File: config.mk
export PLATFORM = asap7
export DESIGN_NAME = aibnd_rx_word_deser
export DESIGN_NICKNAME = d
export VERILOG_FILES = /design/src/rtl/aibnd_rx_word_deser.sv
export SDC_FILE = /design/constraint.sdc
export NUM_CORES = 1
export LEC_CHECK = 0
export ABC_AREA = 1
export BUFFER_PORTS_ARGS = -buffer_cell BUFx2_ASAP7_75t_R
export CORE_AREA = 1 1 13.9 14.1
export CORNER = BC
export CTS_BUF_LIST = BUFx16f_ASAP7_75t_R
export DETAILED_ROUTE_END_ITERATION = 7
export DIE_AREA = 0 0 14.9 15.1
export GPL_ROUTABILITY_DRIVEN = 0
export GPL_TIMING_DRIVEN = 0
export HOLD_SLACK_MARGIN = 15.0
export PLACE_DENSITY = 0.49
export SETUP_SLACK_MARGIN = 50.0
export SYNTH_ARGS = -nofsm -noshare
export SYNTH_HDL_FRONTEND = slang
export SYNTH_SLANG_ARGS = --single-unit
File: constraint.sdc
# times in ps, capacitances in fF
create_clock -name clk -period 350 [get_ports clk]
set_clock_uncertainty 5 [all_clocks]
set_input_delay 17.5 -clock clk [delete_from_list [all_inputs] [get_ports clk]]
set_output_delay 17.5 -clock clk [all_outputs]
set_load 3 [all_outputs]
File: src/rtl/aibnd_rx_word_deser.sv
// Serial-to-parallel word receiver for the aibnd RX data path: hunts for an
// alignment marker, confirms it, then deserializes MSB-first words into a small FIFO.
module aibnd_rx_word_deser #(
    parameter int               WIDTH    = 8,
    parameter logic [WIDTH-1:0] MARKER   = 8'hA5,
    parameter int               LOCK_CNT = 2,
    parameter int               DEPTH    = 4
) (
    input  logic                     clk,
    input  logic                     rst,
    input  logic                     sig_in,
    input  logic                     en,
    input  logic                     relock,
    output logic [WIDTH-1:0]         dout_data,
    output logic                     dout_valid,
    input  logic                     dout_ready,
    output logic                     locked,
    output logic                     ovf,
    output logic [$clog2(DEPTH):0]   fifo_cnt
);

    localparam int BW = (WIDTH > 1) ? $clog2(WIDTH) : 1;
    localparam int MW = $clog2(LOCK_CNT + 1);
    localparam int AW = $clog2(DEPTH);
    localparam int CW = AW + 1;

    typedef enum logic [1:0] {HUNT, CONFIRM, LOCKED} state_t;

    state_t           state_q, state_d;
    logic [WIDTH-1:0] sr_q, sr_next;
    logic [BW-1:0]    bitcnt_q, bitcnt_d;
    logic [MW-1:0]    matchcnt_q, matchcnt_d;
    logic             boundary, push, pop, full, push_ok;

    logic [WIDTH-1:0] mem [DEPTH];
    logic [AW-1:0]    wr_ptr_q, rd_ptr_q;
    logic [CW-1:0]    cnt_q;
    logic [WIDTH-1:0] last_head_q;
    logic             ovf_q;

    always_ff @(posedge clk or posedge rst) begin
        if (rst) begin
            state_q    <= HUNT;
            sr_q       <= '0;
            bitcnt_q   <= '0;
            matchcnt_q <= '0;
        end else begin
            state_q    <= state_d;
            sr_q       <= sr_next;
            bitcnt_q   <= bitcnt_d;
            matchcnt_q <= matchcnt_d;
        end
    end

    assign sr_next  = en ? {sr_q[WIDTH-2:0], sig_in} : sr_q;
    assign boundary = (bitcnt_q == BW'(WIDTH - 1));

    always_comb begin
        // NOTE: every output of this block gets a default first so no path infers a latch.
        state_d    = state_q;
        bitcnt_d   = bitcnt_q;
        matchcnt_d = matchcnt_q;
        push       = 1'b0;
        if (relock) begin
            state_d    = HUNT;
            bitcnt_d   = '0;
            matchcnt_d = '0;
        end else if (en) begin
            unique case (state_q)
                HUNT: begin
                    bitcnt_d = '0;
                    if (sr_next == MARKER) begin
                        state_d    = CONFIRM;
                        matchcnt_d = '0;
                    end
                end
                CONFIRM: begin
                    bitcnt_d = boundary ? '0 : bitcnt_q + BW'(1);
                    if (boundary) begin
                        if (sr_next != MARKER) begin
                            state_d    = HUNT;
                            matchcnt_d = '0;
                        end else if (matchcnt_q == MW'(LOCK_CNT - 1)) begin
                            state_d    = LOCKED;
                            matchcnt_d = '0;
                        end else begin
                            matchcnt_d = matchcnt_q + MW'(1);
                        end
                    end
                end
                LOCKED: begin
                    bitcnt_d = boundary ? '0 : bitcnt_q + BW'(1);
                    push     = boundary;
                end
                default: state_d = HUNT;
            endcase
        end
    end

    // A full FIFO still accepts a push when the head leaves on the same edge.
    assign full    = (cnt_q == CW'(DEPTH));
    assign pop     = (cnt_q != '0) && dout_ready && !relock;
    assign push_ok = push && (!full || pop);

    always_ff @(posedge clk or posedge rst) begin
        if (rst) begin
            wr_ptr_q    <= '0;
            rd_ptr_q    <= '0;
            cnt_q       <= '0;
            last_head_q <= '0;
            ovf_q       <= 1'b0;
        end else if (relock) begin
            wr_ptr_q <= '0;
            rd_ptr_q <= '0;
            cnt_q    <= '0;
            ovf_q    <= 1'b0;
        end else begin
            if (push_ok)
                wr_ptr_q <= wr_ptr_q + AW'(1);
            if (push && !push_ok)
                ovf_q <= 1'b1;
            if (pop) begin
                rd_ptr_q    <= rd_ptr_q + AW'(1);
                last_head_q <= mem[rd_ptr_q];
            end
            cnt_q <= cnt_q + CW'(push_ok) - CW'(pop);
        end
    end

    // NOTE: storage is left unreset; the head is only read when cnt_q says it holds data.
    always_ff @(posedge clk) begin
        if (push_ok)
            mem[wr_ptr_q] <= sr_next;
    end

    assign dout_valid = (cnt_q != '0);
    assign dout_data  = dout_valid ? mem[rd_ptr_q] : last_head_q;
    assign locked     = (state_q == LOCKED);
    assign ovf        = ovf_q;
    assign fifo_cnt   = cnt_q;

endmodule

Word level (Yosys, flattened, before mapping). Memory sizes are Yosys's and may differ from the RTL's. Index checks and enable logic that the tools add are counted.

Flip-flop bits (word level): 31. Bits in writable memories: 32. Input port bits: 6. Output and inout port bits: 14. Word-level logic and storage cells: 81. Memories: 1.

Add/sub/neg operators: 6. Equal/unequal tests: 11. Muxes and demuxes: 32. Bitwise gates (word level): 1. Reduce and logical (&&, ||, !) cells: 21.

Memories: mem (words 4, bits a word 8, read ports 1, clocked after Yosys merged registers in 0, write ports 1, RTL line 35) `logic [WIDTH-1:0] mem [DEPTH];`.

Operators by type and width (count): $mux W2 (16); $mux W8 (2); $mux W3 (4); $reduce_bool A3 Y1 (3); $eq A8 B8 Y1 const B (1); $ne A8 B8 Y1 const B (1); $reduce_bool A2 Y1 (4); $mux W1 (7); $add A2 B1 Y2 const B (3); $eq A3 B3 Y1 const B (2); $ne A3 B3 Y1 const B (2); $pmux W2 S3 (1); $pmux W3 S2 (1); $reduce_and A5 Y1 (1); $eq A2 B1 Y1 const B (2); $logic_and A1 B1 Y1 (4); $ne A4 B4 Y1 const B (1); $pmux W2 S2 (1); $reduce_and A2 Y1 (2); $reduce_and A4 Y1 (1); $add A3 B1 Y3 (1); $add A3 B1 Y3 const B (1); $logic_not A1 Y1 (3); $sub A3 B1 Y3 (1); 6 further kinds (6).

Logic depth before layout (Yosys ltp). Gate-level depths: netlist of the first run.

Depth in word-level cells: 9. Mapped depth: 13. Gate-level depth less buffers: 10.

Worst setup path after synthesis of the first run. OpenSTA, ideal clock, no wires.

Path type: reg2reg. Start point: reg state_q[1]. End point: reg cnt_q[2], in the netlist fifo_cnt[2]. Library setup time: 14.8 ps. Data arrival time: 239.0 ps. Required time: 330.2 ps. Slack: 91.2 ps. Cell stages (with the launch flop): 13. Buffers on the path: 2. Period minus slack after synthesis: 258.8 ps. Cells stage by stage: DFFASRHQNx1 > NOR2x2 > AND2x4 > INVx3 > NOR3x2 > NAND2x2 > BUFx6f > BUFx3 > NOR2x1 > OA21x2 > FAx1 > XOR2x2 > NOR2x1.

Longest elaborated chain between the ends: 8.

Ends and longest elaborated chain: start, declared (RTL line 29) `state_t state_q, state_d;`; start signal, assigned (RTL line 48) `state_q <= state_d;`; $eq A2 B2 Y1 (RTL line 69) `unique case (state_q)`; $mux W1 (RTL line 69); $mux W1 (RTL line 68) `end else if (en) begin`; $mux W1 (RTL line 64) `if (relock) begin`; $logic_and A1 B1 Y1 (RTL line 103) `assign push_ok = push && (!full || pop);`; $add A3 B1 Y3 (RTL line 126) `cnt_q <= cnt_q + CW'(push_ok) - CW'(pop);`; $sub A3 B1 Y3 (RTL line 126); $mux W3 (RTL line 112) `end else if (relock) begin`; end signal, assigned (RTL line 126); end, declared (RTL line 37) `logic [CW-1:0] cnt_q;`.

No other way between the ends. A chain may end at the register's enable or synchronous reset.

Worst setup path after layout of the first run. Ends and elaborated chain as after synthesis.

==> out/results.txt, run 1 <==
TritonCTS created 9 clock buffers. After detailed routing, the wire length on M2 is 459 µm. Dominant combinational cell family by area after synthesis: simple AND/OR/NAND/NOR gates.

The period utilization was 0.7869; the detailed router's first-iteration violation count was 74. The worst setup path is captured at a register. Once the clock tree was built, the setup fixing pass inserted 0 buffers. The total count of max-transition violations in the final report came out at 0.

The post-synthesis share of cell area spent on xor and xnor gates came out at 0.005991. The run gives 367 ps as the endpoint required time on the critical path. The worst path needs 275.4 ps of the cycle, external delays included. Effective utilization at floorplan: 0.3214. After detailed routing, the number of vias per cell comes to 5.805.

The path class of the lowest-slack min-delay path is in -> reg. The logs give 20 for the total I/O pin count and 0 for the final global-route overflow total. The post-synthesis simple-gate area fraction is 0.3102, and the largest net degree at the start of global routing is 32.

The relative contribution of the clock network to total power came out at 0.338. In this run, synthesis produced a sequential element count of 63. From synthesis to final layout, the design area changed by 17.95%. The total negative slack for setup checks was 0 ps; the power per cell area was 18750 nW/µm². The maximum level of the CTS H-tree is 3, and the per-cell routed wire length is 1.688 µm. The tools report the number of synthesis warnings as 1. Slowest stage cell on the critical path: DFFASRHQNx1. The fill cell instance count of the final layout came out at 832. Setup repair after global routing left no endpoint under its margin. The final layout contains 505 nets. The peak per-stage delay on the critical path was 57 ps; the wire length after detailed routing was 1.011 mm. The source of the worst hold timing path was relock.

The post-detailed-route DRC marker count was 0; the share of the yosys chip area belonging to registers was 0.3938. During placement, the flow inserted port buffers numbering 17. For the total count of hold-check failures in the final report, the log shows 0. The slew at the pin closest to its max-slew limit is 206.6 ps. The finished layout holds 599 standard cells, fillers aside.

The run gives 3326 as the number of global-route vias before repair. The internal power contribution was 752.8 µW; the sequential share of power was 0.284. The number of placed instances, taps included, is 574. The critical path goes through NOR2x2 -> AND2x4 -> INVx3 -> NOR3x2 -> NAND2x2 -> BUFx6f -> BUFx3 -> NOR2x1 -> OA21x2 -> FAx1 -> XOR2x2 -> NOR2x1. The leading cell type in the layout, fill and taps excluded is NAND2x1.

The number of different library cells used by synthesis comes to 30. The number of sinks handled by clock tree synthesis was 63; the power dissipated by switching net loads was 431.1 µW. In this run the worst path has a maximum fanout of 10.

The combinational share of power was 0.378; the area inside the core boundary was 166.6 µm². The run gives 0 as the number of endpoints failing setup at the final stage. The clock-pin slew on the worst setup and hold paths was 8 ps.

In this run the critical register-to-register path is launched from state_q[1]. The sum of buffers and inverters on the critical path is 3, and the instance count of the mapped netlist is 431. The overall global routing resource usage is 0.05868, and the layout cell share with drive strength beyond 1 is 0.1889. The critical path is of the reg -> reg type. The switching share of power is 0.3641, and the worst IR drop on VDD is 4184 µV. The later pin in the worst-skew pair is clocked with a latency of 37 ps.

The cell that appears most often on the critical path is NOR2x1. The global-route wire length before repair was 1.667 mm; the total die area was 225.0 µm². The post-detailed-route count of antenna-violating nets is 0. Summed over all instances, the cell type with the most area after synthesis is DFFASRHQNx1. For the detailed placement HPWL, the log shows 744.1 µm. Timing would allow up to 3.631 GHz. By area the synthesized netlist is led by DFFASRHQNx1, DFFHQNx1, NAND2x1.

In the layout the commonest cells are NAND2x1, INVx1, AO21x1. The fraction of synthesized cell area taken by the top area cell type was 0.2195; the number of violations of the max-capacitance limit was 0. Type of element launching the critical path: a register.

The logs give 292 ps for the critical path data arrival time and 0 for the number of antenna diodes. For this design the static power due to leakage is 37.20 nW. The tightest hold path in the finished design has a slack of 17.14 ps. Die width: 14.90 µm. TritonCTS built the clock tree. The most critical setup path has its startpoint at state_q[1].

After detailed routing, the M3 layer carries 495 µm of wire. The length of routed M4 wiring came out at 42 µm. The largest delay contributor family on the critical path was simple AND/OR/NAND/NOR gates. Post-synthesis share of cell area spent on full adders, half adders and majority gates: 0.003813.

The flow ran to the end, and the final reports show no timing, DRC or antenna violations. The average instance area after synthesis works out to 0.1242 µm². The tools report the count of TritonRoute iterations in the first routing pass as 3. Clock tree synthesis selected as its root buffer the cell BUFx16f. The run gives 2 as the maximum number of buffers from clock root to sink. The total number of vias was 3477. The compound-gate portion of the synthesized area was 0.1972; the number of rows in the core area was 48.

The mapped cell area is 53.54 µm², and the height of the die is 15.10 µm. The tools report the headroom to the max-slew limit as 0.3543.
## path summary, 6_finish.rpt
kind,slack (ps),cells after the start,end
max in group asynchronous,277,2,sr_q[2]
min in group asynchronous,28,2,rd_ptr_q[0]
worst min-delay path,17,4,fifo_cnt[0]
worst min register to register,34,1,matchcnt_q[1]
worst max-delay path,75,12,fifo_cnt[2]
worst max register to register,75,12,fifo_cnt[2]
## layout make-up
type	count	area (µm²)	area share
buffer	17	1.648	0.02609
tap	96	2.799	0.04433
clock inverter	6	0.3937	0.006234
sequential	63	21.08	0.3339
inverter	68	3.076	0.04872
multi-input combinational	282	27.69	0.4385
clock buffer	10	3.208	0.05080
tie	31	1.356	0.02147
timing repair buffer	26	1.895	0.03002
## through the flow
step / cell area (µm²) / util / setup WS, ps / total power [mW]
6_report: 63.15 / 0.3791 / 74.59 / 1.184
5_1_grt: 63.15 / 0.3791 / 63.71 / 1.228
4_1_cts: 63.15 / 0.3791 / 73.44 / 1.196
3_5_place_dp: 58.89 / 0.3536 / 77.24 / 0.7917
3_3_place_gp: 58.89 / 0.3536 / 77.77 / 0.7879
2_1_floorplan: 54.85 / - / 91.24 / 0.7014
## synthesized netlist by cell type, drive strengths merged
library cell  number
AOI21             14
FA                 1
NAND2            102
OR4               17
OAI21             36
DFFASRHQN         31
AND2              18
AO32               1
XNOR2              1
INV               68
NOR2              28
DFFHQN            32
AO21              48
NAND3              3
XOR2               1
TIEHI              1
OR3                1
BUF               17
NOR3               2
AND3               5
OA21               4
## metal layers
metal / track usage / part of all wire / vias up
M1: - / - / 1460
M2: 0.1369 / 0.45 / 1940
M3: 0.1144 / 0.49 / 60
M4: 0.02183 / 0.042 / 17
M5: 0.01230 / 0.013 / 0
M6: 0 / 0 / 0
M7: 0 / 0 / -
## flip-flops by register name (all words and copies together) (netlist names)
| name | flops |
|---|---|
| bitcnt_q | 3 |
| fifo_cnt | 3 |
| last_head_q | 8 |
| matchcnt_q | 2 |
| mem | 32 |
| ovf | 1 |
| rd_ptr_q | 2 |
| sr_q | 8 |
| state_q | 2 |
| wr_ptr_q | 2 |
## logic make-up after synthesis
group | after synthesis
xor gates and xnor gates | 2
adders and majority gates | 1
DFF | 63
buffers and inverters | 85
and+or+nand+nor | 176
other | 1
AOI/OAI and AO/OA | 103
## power groups by stage
| stage | clock, mW | sequential (mW) | combinational (mW) |
|---|---|---|---|
| finish | 0.400 | 0.336 | 0.448 |
| global route | 0.416 | 0.338 | 0.473 |
| CTS | 0.406 | 0.336 | 0.454 |
| detailed placement | 0 | 0.341 | 0.451 |
| global placement | 0 | 0.340 | 0.448 |
| floorplan | 0 | 0.336 | 0.366 |
## worst register-to-register path, stage by stage, from the launching register on
cell	delay, ps
DFFASRHQNx1	57
NOR2x2	19
AND2x4	19
INVx3	8
NOR3x2	14
NAND2x2	16
BUFx6f	18
BUFx3	22
NOR2x1	14
OA21x2	20
FAx1	17
XOR2x2	24
NOR2x1	7
## what timing repair did
action	CTS	global route
endpoints found under the hold margin	16	0
hold buffers	9	0
gates resized for setup	0	0
Note: power is estimated with default switching activity, not from simulation.
==> run 2: changes to the inputs <==
Settings changed: ABC_AREA 1 to 0, CORE_AREA 1 1 13.9 14.1 to 1 1 13.2 13.4, DIE_AREA 0 0 14.9 15.1 to 0 0 14.2 14.4.
Clock period 350 ps to 290 ps, I/O delays scaled along.
==> run 2 against run 1 <==
  * Via count decreased by 9.5%
  * Total power increased by 4.8%
  * Synthesized cell count decreased by 18%
  * Register-to-register slack got worse by 52 ps
  * Highest routed layer unchanged
  * Clock power increased by 9.0%
==> out/results.txt, run 2 <==
The run finished with clean final reports. Pin placement for this block handled 20 I/O pins. After detailed routing, the number of vias per cell comes to 5.960.

Counting buffers and inverters, the worst setup path is 10 cells deep. The netlist uses 32 different library cells. Number of buffers added by the clock tree synthesis step: 9. NAND2x1 is the most common cell in the netlist. For the pin with the worst max-slew slack, the measured transition is 205.8 ps. The logs give 45 for the number of rows in the core area and 0.310 for the sequential share of power. The detailed placement HPWL was 602.1 µm. Source of the critical timing path: bitcnt_q[0].

Fill cells in the final layout number 738. The fmax came out at 3.736 GHz. The category of the critical setup timing path was reg -> reg.

The post-detailed-route DRC marker count is 0, and the layout cell share with drive strength beyond 1 is 0.3767. The synthesized design spends more area on one cell type than any other, namely DFFASRHQNx1. In the layout the commonest cells are NAND2x1, OA21x2, INVx1. After the flow finishes, the layout carries non-filler instances totaling 528. In the synthesized netlist, the number of instances is 355. Setup repair after global routing could not meet its margin everywhere. The cell count of the worst reg-to-reg path was 10. The cell area that synthesis handed to floorplanning was 47.98 µm².

For this run, the post-layout net count is 441. After the first detailed-routing iteration, the DRC count stood at 59. After routing, the total negative slack on setup checks comes to 0 ps. The run gives 1 as the number of synthesis warnings. TritonCTS built the clock tree.

During placement, the flow inserted port buffers numbering 19. The peak per-stage delay on the critical path was 42 ps; the headroom to the max-slew limit was 0.3568. At the worst endpoint, the arrival time is 284 ps.

The register bank with the most flops was mem. The combinational share of power is 0.339. The dominant cell type by count on the critical path is XNOR2x2. The area added between synthesis and finish was 21.82%; the critical-path maximum fanout was 4. The largest registers in the layout are mem (32), last_head_q (8), sr_q (8). Traced cell by cell, the critical path runs through OR3x1 -> OR5x1 -> BUFx6f -> OR3x4 -> NAND2x2 -> AND2x4 -> FAx1 -> XNOR2x2 -> XNOR2x2 -> AND2x2. For the overall global routing resource usage, the log shows 0.05496. The leakage dissipation was 38.74 nW. The number of antenna diodes in the final layout is 0. Entering global routing, the biggest net connects 32 pins.

In this run the power spent charging and discharging nets is 389.5 µW. The period utilization is 0.9230. Among all flip-flop cells after synthesis, the most frequent one is DFFHQNx1. The floorplan step set the die width to 14.20 µm.

The first global-routing pass estimated 1.405 mm of wire. After clock tree synthesis, the clock-pin slew on the worst setup and hold paths is 8 ps. The maximum level of the CTS H-tree was 3. The tools report the effective utilization at floorplan as 0.3250. The logs give 37 ps for the clock latency at the later pin of the worst-skew pair and 17.95 ps for the final worst hold slack. The sum of buffers and inverters on the critical path is 1, and the flop-to-flop setup slack is 22 ps.

No sink is reached through more buffers than the 2 on the longest clock path. The floorplan step set the die height to 14.40 µm. In this run the critical register-to-register path is captured at fifo_cnt[2]. The clock period could shrink to 267.7 ps. Total power for the finished layout comes to 1.241 mW. The area inside the core boundary came out at 147.6 µm². Among cell families on the critical path, the largest total delay comes from simple AND/OR/NAND/NOR gates. Wires add up to 877 µm. Leading cell type in the layout, fill and taps excluded: NAND2x1. The slowest stage of the critical path is the DFFASRHQNx1 cell.

The tools report the total count of hold-check failures in the final report as 0. The tools report the internal power contribution as 851.8 µW. The buffer cell driving the clock tree root was BUFx16f.

STA puts the critical path data required time at 306 ps. The per-cell routed wire length was 1.661 µm. The endpoint of the worst setup timing path was fifo_cnt[2].

The number of flip-flops in the largest register is 32. Number of violations of the max-capacitance limit: 0. The origin of the critical flop-to-flop path is bitcnt_q[0].

In the post-synthesis netlist, the biggest area contributors are DFFASRHQNx1, DFFHQNx1, NAND2x1. The run gives 2917 as the number of global-route vias before repair. The total count of max-transition violations in the final report was 0; the number of endpoints failing setup at the final stage was 0. The relative contribution of the clock network to total power is 0.351, and the switching share of power is 0.3138. For this run, the detailed router's first-pass iteration total came to 2.

VDD sags by at most 4150 µV. In this run the worst hold path is classified as in -> reg. The number of sinks handled by clock tree synthesis was 63; the fraction of synthesized cell area taken by the top area cell type was 0.2449. A synthesized cell averages 0.1352 µm². The worst setup path is captured at a register. The run gives 0.4394 as the share of the yosys chip area belonging to registers. Total number of vias: 3147.

The tools report the type of element launching the critical path as a register. The share of flip-flops with an asynchronous set or reset was 0.4921; the number of storage elements in the synthesis netlist was 63. Power per cell area: 21240 nW/µm². Ranked by instance count, the synthesized netlist is headed by NAND2x1, OA21x2, INVx1.

The total overflow left after global routing is 0. The die covers 204.5 µm². The post-detailed-route count of antenna-violating nets is 0.

The total placed cells including tap cells came out at 494.
-- run 2: changes by cell type after synthesis, sizes merged, moves of 17 or more --
cell / change
INV: -26
NAND2: -34
AO21: -26
NOR2: -17
OA21: +51
OAI21: -30
-- run 2: what timing repair did --
action | CTS | global route
gates resized for setup | 4 | 4
hold buffers | 7 | 0
pin swaps | 1 | 1
endpoints found under the hold margin | 9 | 0
setup endpoints to repair | 6 | 8
setup buffers | 8 | 4
-- run 2: power groups by stage --
stage	Combinational (mW)	Sequential, mW	Clock (mW)
after floorplan	0.334	0.389	0
after global placement	0.408	0.393	0
after detailed placement	0.409	0.393	0
after CTS	0.424	0.385	0.441
after global routing	0.442	0.387	0.452
final	0.420	0.385	0.436
-- run 2: worst min-delay path, cell delays in order --
cell	delay [ps]
BUFx2	10
BUFx2	12
BUFx2	12
NAND2x1	8
OAI21x1	11
-- run 2: layer usage --
layer	global-route usage	routed length (µm)	vias to the layer above
M1	-	-	1283
M7	0	0	-
M6	0	0	0
M2	0.1309	401	1761
M4	0.01603	46	21
M3	0.1026	408	82
M5	0.02042	22	0
-- run 2: stage by stage --
| stage | setup WS [ps] | utilization | cell area, µm² |
|---|---|---|---|
| floorplan | 16.23 | - | 49.48 |
| detailed placement | 7.364 | 0.3624 | 53.49 |
| global placement | 6.711 | 0.3624 | 53.49 |
| finish | 22.33 | 0.3960 | 58.45 |
| CTS | 23.17 | 0.3926 | 57.96 |
| global route | 16.73 | 0.3960 | 58.45 |
-- run 2: how the worst min path moves through the flow --
stage,cells after the start,to,start
after global routing,5,sr_q[0],sig_in
after global placement,3,sr_q[0],sig_in
after CTS,5,sr_q[0],sig_in
after detailed placement,3,sr_q[0],sig_in
final,5,sr_q[0],sig_in
after floorplan,2,sr_q[0],sig_in
-- run 2: area by class of cell --
type	count	area, µm²	share of cell area
Tie cell	31	1.356	0.02320
Clock buffer	9	2.887	0.04939
Sequential cell	63	21.08	0.3607
Multi-Input combinational cell	220	21.90	0.3747
Clock inverter	6	0.3062	0.005238
Timing Repair Buffer	38	3.003	0.05138
Tap cell	90	2.624	0.04490
Buffer	29	3.426	0.05862
Inverter	42	1.866	0.03193
-- run 2: cell families (layout without fill, tap and decap cells) --
kind of cell             Yosys count  in the layout  share of synthesized area
AO/OA/AOI/OAI                    100            100                     0.2157
XOR/XNOR                           4              4                    0.01337
adder cells (fa/ha/maj)            3              3                   0.009723
buffers and inverters             71            124                     0.1060
flip-flops                        63             63                     0.4394
other                              1             31                  0.0009116
AND/OR/NAND/NOR                  113            113                     0.2148
==> run 3: changes to the inputs <==
Settings changed: SETUP_SLACK_MARGIN 50.0 to default.
==> run 3 against run 2 <==
  * Register-to-register slack worse by 16 ps
  * Critical path depth unchanged
  * Via count down 0.67%
  * Clock power up 2%
  * Routed wire length down 1.5%
  * Critical endpoint unchanged
  * Largest cell class unchanged
  * Largest power group unchanged
==> out/results.txt, run 3 (synthesis gave the netlist of run 2 again) <==
The run finished with clean final reports. The worst setup path is of the reg -> reg kind. Across the run, the number of max-cap violations was 0. The floorplan step set the die height to 14.40 µm.

Total count of max-transition violations in the final report: 0. The register bank with the most flops was mem. Critical path capture point type: a register.

The largest registers in the layout are mem (32), last_head_q (8), sr_q (8). Buffers inserted during clock tree synthesis total 9. The clock latency at the later pin of the worst-skew pair came out at 37 ps. Data arrives at the worst endpoint at 301 ps. Maximum level of the CTS H-tree: 3.

The endpoint required time on the critical path was 308 ps; the post-detailed-route DRC marker count was 0. Entering global routing, the biggest net connects 32 pins. The origin of the critical flop-to-flop path was bitcnt_q[0]. No sink is reached through more buffers than the 2 on the longest clock path. The core region is 147.6 µm². The logs give 0.05439 for the overall global routing resource usage and 45 for the number of rows in the core area. The total die area was 204.5 µm²; the number of endpoints failing setup at the final stage was 0. For this block, the via count after detailed routing is 3126. For this design the ratio of total power to cell area is 21520 nW/µm². Source of the worst hold timing path: dout_ready.

The net total in the final layout came out at 431. The effective utilization at floorplan is 0.3250. Layout cell share with drive strength beyond 1: 0.3636. Number of antenna diodes: 0. The via density per instance was 6.023. The tools report the flop-to-flop setup slack as 6 ps.

The count of buffers added on input and output ports is 19. Relative to the synthesized area, the layout overhead comes to 19.45%. The period utilization was 0.9780. The number of placed instances, taps included, is 494. TritonCTS built the clock tree. After the flow finishes, the layout carries non-filler instances totaling 519. The total negative slack for setup checks was 0 ps; the headroom to the max-slew limit was 0.3706.

The run gives 614.2 µm as the detailed placement HPWL. The path class of the lowest-slack min-delay path was in -> reg. From left edge to right edge, the die measures 14.20 µm. The buffer cell driving the clock tree root was BUFx16f. The slew at the pin closest to its max-slew limit is 201.4 ps, and the total count of hold-check failures in the final report is 0. Fill cell instance count of the final layout: 736. The first global-routing pass estimated 1.381 mm of wire. In this run the worst path has a maximum fanout of 8. The library cell used most frequently in the layout, excluding fill and tap cells, is NAND2x1.

Critical register-to-register path endpoint: fifo_cnt[2]. The worst IR drop on VDD is 4087 µV. For this design the static power due to leakage is 36.60 nW.

Overall power consumption after layout is estimated at 1.233 mW. The detailed router finished its first iteration with 40 violations. The final global-route overflow total was 0; the wire length after detailed routing was 864 µm.

Static timing analysis puts the maximum clock frequency at 3.526 GHz. For the count of TritonRoute iterations in the first routing pass, the log shows 2. The worst setup path is launched from a register.

The post-detailed-route count of antenna-violating nets was 0; the final critical path time including I/O delays and setup was 283.6 ps. The tree built by TritonCTS fans out to 63 sinks. Counting cells, the worst reg-to-reg path comes to 10. Number of flip-flops in the largest register: 32. Clock-pin slew was measured on the worst setup and hold paths at 9 ps. The run gives 2838 as the number of global-route vias before repair. Setup repair after global routing left no endpoint under its margin.

The library cells used most frequently in the layout, excluding fill and tap cells, are NAND2x1, OA21x2, BUFx2. For this design the top-level I/O count stands at 20. The cell count of the worst hold path came out at 4.

The hold path endpoint is rd_ptr_q[0]. The per-cell routed wire length was 1.665 µm.
-- run 3: cell count changes in the layout (fill, tap and decap cells not counted), sizes merged --
cell | before | now
BUF | 76 | 66
INV | 48 | 49
-- run 3: how the worst max path moves through the flow --
stage | from | endpoint | slack (ps)
4_1_cts | fifo_cnt[1] | fifo_cnt[2] | 1
6_report | bitcnt_q[0] | fifo_cnt[2] | 6
5_1_grt | fifo_cnt[1] | fifo_cnt[2] | 0.9
3_5_place_dp | fifo_cnt[1] | fifo_cnt[2] | 2
3_3_place_gp | fifo_cnt[1] | fifo_cnt[2] | 3
2_1_floorplan | fifo_cnt[1] | fifo_cnt[2] | 5
-- run 3: metrics by stage --
stage	hold slack, ps	util	setup WS (ps)	cell area (µm²)
after CTS	15.99	0.3870	1.483	57.12
after detailed placement	31.60	0.3611	2.402	53.30
after global routing	16.32	0.3882	0.8584	57.31
after floorplan	15.95	-	4.880	49.30
final	18.13	0.3882	6.374	57.31
after global placement	31.12	0.3611	2.925	53.30
-- run 3: repair_timing --
item | in CTS | in global routing
setup buffers | 0 | 2
endpoints found under the hold margin | 10 | 0
endpoints found under the setup margin | 0 | 1
hold buffers | 7 | 0
resized for setup | 0 | 1
-- run 3: critical path: stages, from the launching register on --
cell and delay (ps):
DFFASRHQNx1 50, OR3x1 25, OR5x1 35, BUFx6f 17
OR3x4 34, NAND2x1 10, AND2x2 18, FAx1 14
XNOR2x2 25, XNOR2x2 20, AND2x2 14
-- run 3: per-layer routing --
metal  vias to the layer above  global-route usage  wire length, µm
M1                        1264                   -                -
M2                        1752              0.1286              395
M3                          88              0.1011              402
M4                          22             0.01781               44
M5                           0             0.01982               21
M6                           0                   0                0
M7                           -                   0                0
-- run 3: power breakdown --
part           internal [mW]  total [mW]  switching (mW)
combinational          0.203       0.401           0.198
clock                  0.289       0.445           0.156
sequential             0.351       0.386          0.0355
-- run 3: final cells by class --
type | instances | area [µm²] | share of cell area
tie cells | 31 | 1.356 | 0.02366
inverters | 42 | 1.852 | 0.03231
repair buffers | 28 | 2.070 | 0.03612
clock buffers | 9 | 2.887 | 0.05037
plain buffers | 29 | 3.251 | 0.05673
well taps | 90 | 2.624 | 0.04579
multi-input cells | 220 | 21.77 | 0.3798
flip-flops and latches | 63 | 21.08 | 0.3678
clock inverters | 7 | 0.4228 | 0.007377
